<file path="config.mk">
export PLATFORM = asap7
export DESIGN_NAME = multiplier
export DESIGN_NICKNAME = d
export VERILOG_FILES = /design/src/rtl/multiplier_pkg.sv /design/src/rtl/multiplier_control.sv /design/src/rtl/multiplier.sv
export SDC_FILE = /design/constraint.sdc
export NUM_CORES = 1
export LEC_CHECK = 0
export ABC_AREA = 1
export BUFFER_PORTS_ARGS = -buffer_cell BUFx2_ASAP7_75t_R
export CAP_MARGIN = 20
export CORE_MARGIN = 1.5
export CORE_UTILIZATION = 46
export CORNER = WC
export DETAILED_ROUTE_END_ITERATION = 6
export PLACE_DENSITY_LB_ADDON = 0.12
export SKIP_LAST_GASP = 1
export SYNTH_ARGS = -nofsm -noshare
export SYNTH_HDL_FRONTEND = slang
export SYNTH_SLANG_ARGS = --single-unit
</file>
<file path="constraint.sdc">
# times in ps, capacitances in fF
create_clock -name clock -period 782 [get_ports clock]
set_clock_uncertainty 5 [all_clocks]
set_input_delay 78.2 -clock clock [delete_from_list [all_inputs] [get_ports clock]]
set_output_delay 78.2 -clock clock [all_outputs]
set_load 0.5 [all_outputs]
</file>
<file path="src/rtl/multiplier_pkg.sv">
// Shared types for the sequential shift-and-add multiplier.
package multiplier_pkg;

    typedef enum logic [1:0] {
        IDLE = 2'd0,
        CALC = 2'd1,
        DONE = 2'd2
    } state_t;

endpackage

</file>
<file path="src/rtl/multiplier_control.sv">
// Sequencer for the shift-and-add multiplier: owns the FSM and the iteration down-counter.
//
//   state | meaning
//   IDLE  | after reset, waiting for start
//   CALC  | one add/shift iteration per clock, counter counts n down to 0
//   DONE  | product valid and held; start reloads operands
module multiplier_control
    import multiplier_pkg::*;
#(
    parameter int n = 4
) (
    input  logic clock,
    input  logic reset,
    input  logic start,
    output logic load,
    output logic step
);

    localparam int cw = $clog2(n + 1);

    state_t          state;
    state_t          state_nxt;
    logic [cw-1:0]   cnt;

    always_ff @(posedge clock or posedge reset) begin
        if (reset) begin
            state <= IDLE;
        end else begin
            state <= state_nxt;
        end
    end

    always_ff @(posedge clock or posedge reset) begin
        if (reset) begin
            cnt <= '0;
        end else if (load) begin
            cnt <= cw'(n);
        end else if (step) begin
            cnt <= cnt - cw'(1);
        end
    end

    // The last iteration is the one that takes the counter from 1 to 0.
    always_comb begin
        state_nxt = state;
        load      = 1'b0;
        step      = 1'b0;
        case (state)
            IDLE, DONE: begin
                if (start) begin
                    load      = 1'b1;
                    state_nxt = CALC;
                end
            end
            CALC: begin
                step = 1'b1;
                if (cnt <= cw'(1)) begin
                    state_nxt = DONE;
                end
            end
            default: begin
                state_nxt = IDLE;
            end
        endcase
    end

endmodule

</file>
<file path="src/rtl/multiplier.sv">
// Unsigned sequential shift-and-add multiplier: n iterations, one add+shift per clock.
module multiplier
    import multiplier_pkg::*;
#(
    parameter int n = 4
) (
    input  logic           clock,
    input  logic           reset,
    input  logic           start,
    input  logic [n-1:0]   M,
    input  logic [n-1:0]   Qin,
    output logic [2*n-1:0] AQ
);

    logic           load;
    logic           step;
    logic           c;
    logic [n-1:0]   a;
    logic [n-1:0]   q;
    logic [n-1:0]   mreg;
    logic [n:0]     sum;

    multiplier_control #(
        .n (n)
    ) u_control (
        .clock (clock),
        .reset (reset),
        .start (start),
        .load  (load),
        .step  (step)
    );

    always_comb begin
        sum = {c, a};
        if (q[0]) begin
            sum = {1'b0, a} + {1'b0, mreg};
        end
    end

    // Add result and right shift of {C,A,Q} land in the same edge; C refills with 0.
    always_ff @(posedge clock or posedge reset) begin
        if (reset) begin
            c    <= 1'b0;
            a    <= '0;
            q    <= '0;
            mreg <= '0;
        end else if (load) begin
            c    <= 1'b0;
            a    <= '0;
            q    <= Qin;
            mreg <= M;
        end else if (step) begin
            {c, a, q} <= {1'b0, sum, q[n-1:1]};
        end
    end

    assign AQ = {a, q};

endmodule

</file>
# After elaboration in Yosys (flattened, before gate mapping)

Index checks and enable logic that the tools add are counted.

Bits of input ports: 11
Flip-flop bits (word level): 18
Word-level logic and storage cells: 32

$lt $le $gt $ge: 1
Add/subtract/negate cells: 2
Reduce and logical (&&, ||, !) cells: 4
Equal/unequal tests: 4
Muxes and demuxes: 15

Operators by type and width:

| kind                  | count |
|---|---|
| $mux W4               | 4 |
| $mux W3               | 2 |
| $add A4 B4 Y5         | 1 |
| $mux W1               | 5 |
| $mux W5               | 1 |
| $mux W2               | 2 |
| $pmux W2 S2           | 1 |
| $le A3 B1 Y1 const B  | 1 |
| $sub A3 B1 Y3 const B | 1 |
| $eq A2 B1 Y1 const B  | 1 |
| $eq A2 B2 Y1 const B  | 1 |
| $logic_not A2 Y1      | 1 |
| $ne A2 B1 Y1 const B  | 1 |
| $ne A2 B2 Y1 const B  | 1 |
| $reduce_and A2 Y1     | 1 |
| $reduce_bool A2 Y1    | 1 |
| $reduce_or A2 Y1      | 1 |

# Longest topological paths before layout

Gate-level depths: netlist (run 1).

Depth in word-level cells: 4
Depth in mapped cells: 6
Depth with buffers taken out: 6

# Modules after synthesis

From an unflattened synthesis (run 1), not the netlist that was laid out.

Cell total of the unflattened synthesis: 108
Area, all modules: 15.119 µm²

Modules (own cells, without submodules):

| module             | cells each | seq. area each (µm²) | instances | area each (µm²) |
|---|---|---|---|---|
| multiplier         | 80         | 4.549                | 1         | 11.168 |
| multiplier_control | 28         | 1.895                | 1         | 3.951 |

# Least setup slack after synthesis (run 1)

No wires, ideal clock.

Kind: register to register
Start point: register a[1]
End point: register a[0]
Cell stages (with the launch flop): 6
Data required time: 744.0 ps
Arrival time: 317.2 ps
Period minus slack after synthesis: 355.2 ps
Path buffers: 1
Setup slack: 426.8 ps
Path through: DFFASRHQNx1 > INVx1 > FAx1 > NAND2x1 > AO32x1 > BUFx3

Longest elaborated chain between the ends: 4

Ends and longest elaborated chain:

| element                | line             | text |
|---|---|---|
| start, declared        | multiplier.sv:18 | `logic [n-1:0] a;` |
| start signal, assigned | multiplier.sv:53 | `{c, a, q} <= {1'b0, sum, q[n-1:1]};` |
| $add A4 B4 Y5          | multiplier.sv:36 | `sum = {1'b0, a} + {1'b0, mreg};` |
| $mux W5 *              | multiplier.sv:35 | `if (q[0]) begin` |
| $mux W4 *              | multiplier.sv:52 | `end else if (step) begin` |
| $mux W4 *              | multiplier.sv:47 | `end else if (load) begin` |

Mark *: on every way between the ends. The rest lies on a longest branch, timed or not. The select of a mux whose other input is x is not followed.
A chain may end at the register's enable or synchronous reset.

# Worst setup path in the final report (run 1)

Start point: register q[0]
End point: output AQ[0]

RTL lines:

| element                | line             | text |
|---|---|---|
| start, declared        | multiplier.sv:19 | `logic [n-1:0] q;` |
| start signal, assigned | multiplier.sv:50 | `q <= Qin;` |
| start signal, assigned | multiplier.sv:53 |  |
| end, declared          | multiplier.sv:12 | `output logic [2*n-1:0] AQ` |

No word-level cell between the ends.

==> flow_metrics.env, run 1 <==
export IMPL_outcome="finished, final reports clean"
export IMPL_timing_final_ws_setup_ps=413
export IMPL_wl_per_cell_um=1.45
export IMPL_postSynthCellCount=101
export IMPL_stdcell_area_um2=17.5
export IMPL_synthToLayoutAreaGrowth_pct=23.9
export IMPL_grt_max_degree=18
export IMPL_cts_buffers=3
export IMPL_post_route_period_util_pct=47.1
export IMPL_gr_total_overflow=0
export IMPL_ctsResizeCount=0
export IMPL_first_iter_violations=1
export IMPL_num_vias=986
export IMPL_worst_pin_slew_ps=215
export IMPL_htreeDepth=1
export IMPL_grt_pass1_wl_um=417
export IMPL_slowest_delay_ps=134
export IMPL_coreArea_um2=29.7
export IMPL_drc=0
export IMPL_cp_required_ps=699
export IMPL_rows=20
export IMPL_clock_fmax_mhz=2710
export IMPL_die_area_um2=72.9
export IMPL_swShare_pct=40.5
export IMPL_dieWidth_um=8.54
export IMPL_ctsHoldBuffers=0
export IMPL_p_per_area_nw_per_um2=6770
export IMPL_netlist_area_um2=14.1
export IMPL_final_hold_violation_count=0
export IMPL_ys_flop_type="DFFASRHQNx1"
export IMPL_clkTransAtPathRegs_ps=47
export IMPL_startpoint="q[0]"
export IMPL_slew_headroom_pct=32.8
export IMPL_wl_um=256
export IMPL_yosys_top_cells_area="DFFASRHQNx1 (46%), NAND2x1 (6.2%), INVx1 (5.6%), AO221x1 (5.2%), AND3x1 (5.0%)"
export IMPL_cts_tree="done"
export IMPL_setup_viol=0
export IMPL_layout_drive_gt1_share_pct=27.0
export IMPL_cp_cell_sequence="INVx2, BUFx2"
export IMPL_yosysTopAreaCellShare_pct=45.7
export IMPL_cts_setup_buffers=0
export IMPL_grt_pass1_vias=985
export IMPL_power_frac_clock_pct=11.4
export IMPL_gp_congestion=0.477
export IMPL_crit_arrival_ps=285
export IMPL_routed_via_density=5.57
export IMPL_synth_cell_type_count=26
export IMPL_endpoint_kind="output pin"
export IMPL_yosysTopAreaCell="DFFASRHQNx1"
export IMPL_reg2reg_to="a[3]"
export IMPL_die_y_um=8.54
export IMPL_ant_nets=0
export IMPL_ir_drop_uv=3540
export IMPL_hold_class="in -> reg"
export IMPL_finalPower_uw=118
export IMPL_clock_latency_ps=66
export IMPL_criticalPathCategory="reg -> out"
export IMPL_dr_wl_m3_um=122
export IMPL_synthArstFlopShare_pct=100
export IMPL_avgSynthCellArea_um2=0.140
export IMPL_initial_core_util_pct=47.4
export IMPL_reg2reg_from="u_control.state[0]"
export IMPL_cp_endpoint="AQ[0]"
export IMPL_synth_seq_cells=17
export IMPL_grt_setup_unrepaired="no"
export IMPL_portBuffers=18
export IMPL_cp_start_kind="flip-flop"
export IMPL_synth_seq_area_share_pct=45.7
export IMPL_cts_sinks=17
export IMPL_num_io_pins=19
export IMPL_setup_tns_final_ps=0
export IMPL_critPathSlowestCell="DFFASRHQNx1"
export IMPL_reg2reg_depth=4
export IMPL_clock_path_buffers=2
export IMPL_dp_hpwl_um=206
export IMPL_p_sw_uw=47.9
export IMPL_yosysMostFrequentCell="INVx1"
export IMPL_p_int_uw=70.3
export IMPL_ys_warn_count=1
export IMPL_seq_power_share_pct=37.4
export IMPL_nets=150
export IMPL_placed_cell_area_um2=17.1
export IMPL_wl_m2_um=92
export IMPL_place_ws_ps=430
export IMPL_first_pass_iters=2
export IMPL_wl_m4_um=27
export IMPL_leakage_nw=148
export IMPL_finalCriticalPeriod_ps=369
export IMPL_yosys_top_cells_count="INVx1 (18), DFFASRHQNx1 (17), NAND2x1 (10)"
export IMPL_r2r_slack_ps=418
export IMPL_clock_root_buffer="BUFx2"
export IMPL_maxCapViolations=0
export IMPL_worst_path_max_fanout=6
export IMPL_track_usage_pct=4.62
export IMPL_pwr_share_comb_pct=51.2
export IMPL_report_final_slew_viol_count=0
export IMPL_antennaDiodeCount=0
## cells in the final DEF (no fill, tap or decap), types with 2 or more instances in the layout
master	instances
BUFx2	21
INVx1	18
DFFASRHQNx1	17
TIEHIx1	17
NAND2x1	10
AO21x1	8
AND3x1	8
NOR2x1	6
OAI21x1	5
AO221x1	5
NOR2x2	3
OR3x1	3
AND2x2	2
XOR2x2	2
## sequential cells by signal, summed over array words and instances (netlist names)
signal           count
a                    4
mreg                 4
q                    4
u_control.cnt        3
u_control.state      2
## area by class of cell
type / count / area [um2]
Clock buffer: 4 / 0.423
Fill cell: 171 / 12.3
Inverter: 20 / 0.919
Multi-Input combinational cell: 61 / 6.47
Sequential cell: 17 / 6.44
Tap cell: 40 / 1.17
Tie cell: 17 / 0.744
Timing Repair Buffer: 18 / 1.31
## logic make-up (layout without fill, tap and decap cells)
logic type	Yosys count	after routing	share of synthesized area, %
flip-flops	17	17	45.7
adder cells (fa/ha/maj)	1	1	1.45
buffers and inverters	22	42	8.16
other	1	17	0.310
XOR/XNOR	3	3	3.41
AND/OR/NAND/NOR	34	34	22.8
AO/OA/AOI/OAI	23	23	18.2
## power by group through the flow
stage / registers, mW / logic, mW / clock network (mW)
6_report: 0.0442 / 0.0606 / 0.0135
5_1_grt: 0.0450 / 0.0641 / 0.0144
4_1_cts: 0.0443 / 0.0609 / 0.0138
3_5_place_dp: 0.0449 / 0.0606 / 0
3_3_place_gp: 0.0446 / 0.0604 / 0
2_1_floorplan: 0.0420 / 0.0550 / 0
## layer usage
metal,GRT usage [%],vias up,share of wire [%]
M4,2.04,13,11
M6,0,0,0
M7,0,-,0
M5,1.96,0,5.1
M1,-,380,-
M2,9.76,541,36
M3,8.94,52,48
## through the flow
stage | utilization (%) | std cells | hold WS, ps
finish | 58.8 | 177 | 30.3
floorplan | - | 117 | 83.8
detailed placement | 57.4 | 173 | 103
global placement | 57.4 | 173 | 102
global route | 58.8 | 177 | 24.9
CTS | 58.8 | 177 | 28.9
## critical path, delay by kind of cell (launching register included)
kind     cells  cell delay [ps]
flops        1              134
buf+inv      2               85
## worst min path at each step
stage                     cells past startpoint                to             start  slack (ps)
final                                         2           mreg[0]              M[0]          30
after global routing                          2           mreg[0]              M[0]          25
after CTS                                     2           mreg[0]              M[0]          29
after detailed placement                      2  u_control.cnt[0]  u_control.cnt[0]         103
after global placement                        2  u_control.cnt[0]  u_control.cnt[0]         102
after floorplan                               1           mreg[0]              M[0]          84
(Power assumes the default switching activity.)
==> inputs of run 2 (changes only) <==
==> constraint.sdc (replaced) <==
# times in ps, capacitances in fF
create_clock -name clock -period 360 [get_ports clock]
set_clock_uncertainty 5 [all_clocks]
set_input_delay 36 -clock clock [delete_from_list [all_inputs] [get_ports clock]]
set_output_delay 36 -clock clock [all_outputs]
set_load 0.5 [all_outputs]
==> run 2 against run 1 <==
Against the previous run:
- clock power increased by 120%
- die area stayed put
- hold slack worse by 25 ps
- largest power group unchanged
- global-route usage up 0.31 points
- setup slack worse by 380 ps
- via count up 3.7%
- clock-buffer cell count did not move
- non-clock buffer count grew 6
- final cell count rose by 3.4%
- routed wire length grew 5.9%
- register-to-register slack worse by 390 ps
- first-iteration DRC count rose to 30 times the previous value
==> flow_metrics.env, run 2 (synthesized netlist as in run 1, its figures left out) <==
export IMPL_outcome="finished, final reports clean"
export IMPL_hold_start="M[2]"
export IMPL_clock_latency_ps=67
export IMPL_dieWidth_um=8.54
export IMPL_stdcell_area_um2=17.9
export IMPL_nets=156
export IMPL_layout_drive_gt1_share_pct=30.1
export IMPL_first_iter_violations=30
export IMPL_grt_pass1_vias=992
export IMPL_wl_m2_um=98
export IMPL_gp_congestion=0.484
export IMPL_clock_path_buffers=2
export IMPL_num_vias=1022
export IMPL_clock_fmax_mhz=3030
export IMPL_dp_hpwl_um=216
export IMPL_swShare_pct=40.6
export IMPL_reg2reg_from="u_control.state[0]"
export IMPL_finalCriticalPeriod_ps=330
export IMPL_pwr_share_comb_pct=53.6
export IMPL_critPathSlowestCell="DFFASRHQNx1"
export IMPL_multi_input_area_um2=6.47
export IMPL_wl_um=271
export IMPL_worst_pin_slew_ps=223
export IMPL_worst_path_max_fanout=9
export IMPL_clock_root_buffer="BUFx2"
export IMPL_report_final_slew_viol_count=0
export IMPL_r2r_slack_ps=30
export IMPL_final_hold_violation_count=0
export IMPL_cts_tree="done"
export IMPL_die_area_um2=72.9
export IMPL_criticalPathCategory="reg -> reg"
export IMPL_timing_final_ws_setup_ps=29.9
export IMPL_initial_core_util_pct=47.4
export IMPL_ant_nets=0
export IMPL_final_cell_mix="BUFx2 (27), INVx1 (18), DFFASRHQNx1 (17), TIEHIx1 (17), NAND2x1 (10)"
export IMPL_rows=20
export IMPL_finalPower_uw=264
export IMPL_final_common_cell="BUFx2"
export IMPL_place_ws_ps=39.2
export IMPL_htreeDepth=1
export IMPL_setup_viol=0
export IMPL_reg2reg_to="a[3]"
export IMPL_slew_headroom_pct=30.4
export IMPL_gr_total_overflow=0
export IMPL_cts_buffers=3
export IMPL_fill_cells=159
export IMPL_holdWs_ps=5.21
export IMPL_power_frac_clock_pct=11.5
export IMPL_endpoint_kind="flip-flop"
export IMPL_antennaDiodeCount=0
export IMPL_maxCapViolations=0
export IMPL_grt_setup_unrepaired="no"
export IMPL_hold_class="in -> reg"
export IMPL_drc=0
export IMPL_cts_sinks=17
export IMPL_path_buf_inv=0
export IMPL_synthToLayoutAreaGrowth_pct=27.0
export IMPL_leakage_nw=154
export IMPL_coreArea_um2=29.7
export IMPL_cts_setup_buffers=0
export IMPL_routed_via_density=5.58
export IMPL_clkTransAtPathRegs_ps=49
export IMPL_portBuffers=18
export IMPL_min_to="mreg[2]"
export IMPL_ff_latch_area_um2=6.44
export IMPL_ir_drop_uv=7890
export IMPL_post_route_period_util_pct=91.7
export IMPL_reg2reg_depth=4
export IMPL_crit_top_cell="NOR2x2"
export IMPL_cp_required_ps=397
export IMPL_wl_m4_um=25
export IMPL_die_y_um=8.54
export IMPL_first_pass_iters=3
export IMPL_crit_arrival_ps=368
export IMPL_grt_max_degree=18
export IMPL_track_usage_pct=4.93
export IMPL_cp_start_kind="flip-flop"
export IMPL_dr_max_layer_used="M5"
export IMPL_placed_cell_area_um2=17.4
export IMPL_dr_wl_m3_um=132
export IMPL_critPathTopFamily="simple AND/OR/NAND/NOR gates"
export IMPL_seq_power_share_pct=34.9
export IMPL_grt_pass1_wl_um=443
export IMPL_slowest_delay_ps=134
export IMPL_p_int_uw=157
export IMPL_cp_cell_sequence="NOR2x2, NOR2x2, AND2x2, AO21x2"
export IMPL_worstHoldPathCells=3
export IMPL_largestRegisters="a (4), mreg (4), q (4)"
export IMPL_p_per_area_nw_per_um2=14700
export IMPL_wl_per_cell_um=1.48
export IMPL_num_io_pins=19
export IMPL_p_sw_uw=107
export IMPL_setup_tns_final_ps=0
run 2: changes by cell type in the layout (fill, tap and decap cells not counted):
| cell | change |
|---|---|
| BUFx2 | +6 |
run 2: power groups by stage:
stage / registers, mW / clock network (mW) / logic [mW]
after floorplan: 0.0913 / 0 / 0.119
after global placement: 0.0931 / 0 / 0.140
after detailed placement: 0.0937 / 0 / 0.141
after CTS: 0.0923 / 0.0304 / 0.142
after global routing: 0.0938 / 0.0322 / 0.149
final: 0.0921 / 0.0302 / 0.141
run 2: final cells by class:
class / instances / share of cell area, %
clock buffers: 4 / 2.36
inverters: 20 / 5.13
multi-input cells: 61 / 36.1
flip-flops and latches: 17 / 36.0
well taps: 40 / 6.51
tie cells: 17 / 4.15
repair buffers: 24 / 9.76
run 2: worst min-delay path, delay by kind of cell:
kind / cells / cell delay, ps
AO/OA/AOI/OAI: 1 / 26
buffers and inverters: 1 / 23
AND/OR/NAND/NOR: 1 / 23
run 2: through the flow:
stage	util, %	cells
final	60.2	183
after global routing	60.2	183
after CTS	60.2	183
after detailed placement	58.3	177
after global placement	58.3	177
after floorplan	-	117
run 2: repair_timing:
action | CTS | global route
gates resized for setup | 0 | 0
endpoints found under the hold margin | 2 | 0
hold buffers | 2 | 0
run 2: metal layers:
layer / vias up / track usage (%)
M3: 70 / 9.52
M5: 0 / 2.19
M7: - / 0
M4: 13 / 1.69
M1: 392 / -
M2: 547 / 10.8
M6: 0 / 0
run 2: worst max-delay path by stage:
| stage | cells past startpoint | slack [ps] | end | from |
|---|---|---|---|---|
| after floorplan | 5 | 5 | a[0] | a[1] |
| after global placement | 4 | 44 | a[3] | u_control.state[0] |
| after detailed placement | 4 | 39 | a[3] | u_control.state[0] |
| after CTS | 2 | 27 | AQ[0] | q[0] |
| after global routing | 2 | 17 | AQ[0] | q[0] |
| final | 4 | 30 | a[3] | u_control.state[0] |
==> inputs of run 3 (changes only) <==
--- a/config.mk
+++ b/config.mk
@@ -13,6 +13,7 @@
 export CORNER = WC
 export DETAILED_ROUTE_END_ITERATION = 6
 export PLACE_DENSITY_LB_ADDON = 0.12
+export RECOVER_POWER = 100
 export SKIP_LAST_GASP = 1
 export SYNTH_ARGS = -nofsm -noshare
 export SYNTH_HDL_FRONTEND = slang
==> run 3 against run 2 <==
Against the previous run:
- clock power about the same
- global-route usage unchanged
- via count increased by 2.6%
- die area unchanged
- critical path type unchanged
- design area decreased by 0.41%
- critical endpoint unchanged
- combinational power about the same
- power decreased by 0.46%
==> flow_metrics.env, run 3 (synthesized netlist as in run 1, its figures left out) <==
export IMPL_drc=0
export IMPL_cp_required_ps=397
export IMPL_initial_core_util_pct=47.4
export IMPL_first_iter_violations=32
export IMPL_die_area_um2=72.9
export IMPL_clock_fmax_mhz=2940
export IMPL_setup_tns_final_ps=0
export IMPL_die_y_um=8.54
export IMPL_fin_util_pct=60.0
export IMPL_coreArea_um2=29.7
export IMPL_cp_start_kind="flip-flop"
export IMPL_grt_max_degree=18
export IMPL_gr_total_overflow=0
export IMPL_outcome="finished, final reports clean"
export IMPL_slowest_delay_ps=136
export IMPL_num_io_pins=19
export IMPL_wl_m2_um=99
export IMPL_nets=156
export IMPL_ant_nets=0
export IMPL_layout_drive_gt1_share_pct=29.4
export IMPL_setup_viol=0
export IMPL_grt_pass1_wl_um=443
export IMPL_gp_congestion=0.484
export IMPL_crit_top_cell="AND2x2"
export IMPL_placed_cell_area_um2=17.4
export IMPL_leakage_nw=152
export IMPL_crit_arrival_ps=377
export IMPL_cts_tree="done"
export IMPL_worst_pin_slew_ps=225
export IMPL_clock_path_buffers=2
export IMPL_htreeDepth=1
export IMPL_criticalPathCategory="reg -> reg"
export IMPL_ir_drop_uv=7890
export IMPL_critPathSlowestCell="DFFASRHQNx1"
export IMPL_portBuffers=18
export IMPL_routed_via_density=5.73
export IMPL_synthToLayoutAreaGrowth_pct=26.5
export IMPL_stdcell_area_um2=17.8
export IMPL_clkTransAtPathRegs_ps=49
export IMPL_holdWs_ps=5.04
export IMPL_antennaDiodeCount=0
export IMPL_track_usage_pct=4.93
export IMPL_num_vias=1049
export IMPL_endpoint_kind="flip-flop"
export IMPL_post_route_period_util_pct=94.5
export IMPL_wl_um=274
export IMPL_grt_pass1_vias=992
export IMPL_finalCriticalPeriod_ps=340
export IMPL_dr_max_layer_used="M5"
export IMPL_path_buf_inv=0
export IMPL_worst_path_max_fanout=9
export IMPL_hold_class="in -> reg"
export IMPL_final_hold_violation_count=0
export IMPL_final_cell_mix="BUFx2 (27), INVx1 (18), DFFASRHQNx1 (17), TIEHIx1 (17), NAND2x1 (10)"
export IMPL_cts_sinks=17
export IMPL_p_per_area_nw_per_um2=14700
export IMPL_ctsResizeCount=0
export IMPL_largestRegisters="a (4), mreg (4), q (4)"
export IMPL_slew_headroom_pct=29.6
export IMPL_critPathTopFamily="simple AND/OR/NAND/NOR gates"
export IMPL_report_final_slew_viol_count=0
export IMPL_cts_buffers=3
export IMPL_clock_latency_ps=67
export IMPL_maxCapViolations=0
export IMPL_cp_cell_sequence="AND2x2, NOR2x2, AND2x2, AO21x2"
export IMPL_rows=20
export IMPL_first_pass_iters=4
export IMPL_dp_hpwl_um=216
export IMPL_wl_m4_um=27
export IMPL_clock_root_buffer="BUFx2"
export IMPL_dieWidth_um=8.54
export IMPL_final_common_cell="BUFx2"
export IMPL_dr_wl_m3_um=132
export IMPL_wl_per_cell_um=1.50
export IMPL_grt_setup_unrepaired="no"
run 3: changes by cell type in the layout (fill, tap and decap cells not counted):
cell / previous run / this run
AND3x2: 1 / 0
AND2x2: 2 / 3
AND2x4: 1 / 0
AND3x1: 8 / 9
run 3: where the power goes:
part / internal [mW] / switching, mW / total, mW
registers: 0.0723 / 0.0196 / 0.0919
logic: 0.0674 / 0.0730 / 0.140
clock network: 0.0158 / 0.0145 / 0.0303
run 3: timing repair:
item	4_1_cts	5_1_grt
setup buffers	0	0
endpoints found under the hold margin	2	0
hold buffers	2	0
run 3: final cells by class:
class / count / area [um2]
Fill cell: 161 / 11.9
Tap cell: 40 / 1.17
Clock buffer: 4 / 0.423
Tie cell: 17 / 0.744
Inverter: 20 / 0.919
Timing Repair Buffer: 24 / 1.75
Sequential cell: 17 / 6.44
Multi-Input combinational cell: 61 / 6.40
run 3: worst min-delay path, stage by stage:
cell,delay (ps)
BUFx2,23
AND3x1,22
AO21x1,26
run 3: final timing paths:
| check | from | end | slack (ps) | cells past startpoint |
|---|---|---|---|---|
| max | u_control.state[0] | a[3] | 20 | 4 |
| min | M[3] | mreg[3] | 5 | 3 |
| max reg2reg | u_control.state[0] | a[3] | 20 | 4 |
| min reg2reg | u_control.cnt[0] | u_control.cnt[0] | 101 | 2 |
| max in group asynchronous | reset | a[1] | 290 | 2 |
| min in group asynchronous | reset | q[1] | 12 | 2 |
run 3: metrics by stage:
| stage | power [mW] | worst slack, ps | cells |
|---|---|---|---|
| 2_1_floorplan | 0.211 | 4.82 | 117 |
| 6_report | 0.263 | 19.9 | 183 |
| 3_3_place_gp | 0.233 | 43.6 | 177 |
| 4_1_cts | 0.265 | 27.0 | 183 |
| 5_1_grt | 0.274 | 10.3 | 183 |
| 3_5_place_dp | 0.235 | 39.2 | 177 |
run 3: per-layer routing:
layer / vias up / track usage [%]
M1: 392 / -
M2: 555 / 10.8
M3: 86 / 9.52
M4: 16 / 1.69
M5: 0 / 2.19
M6: 0 / 0
M7: - / 0
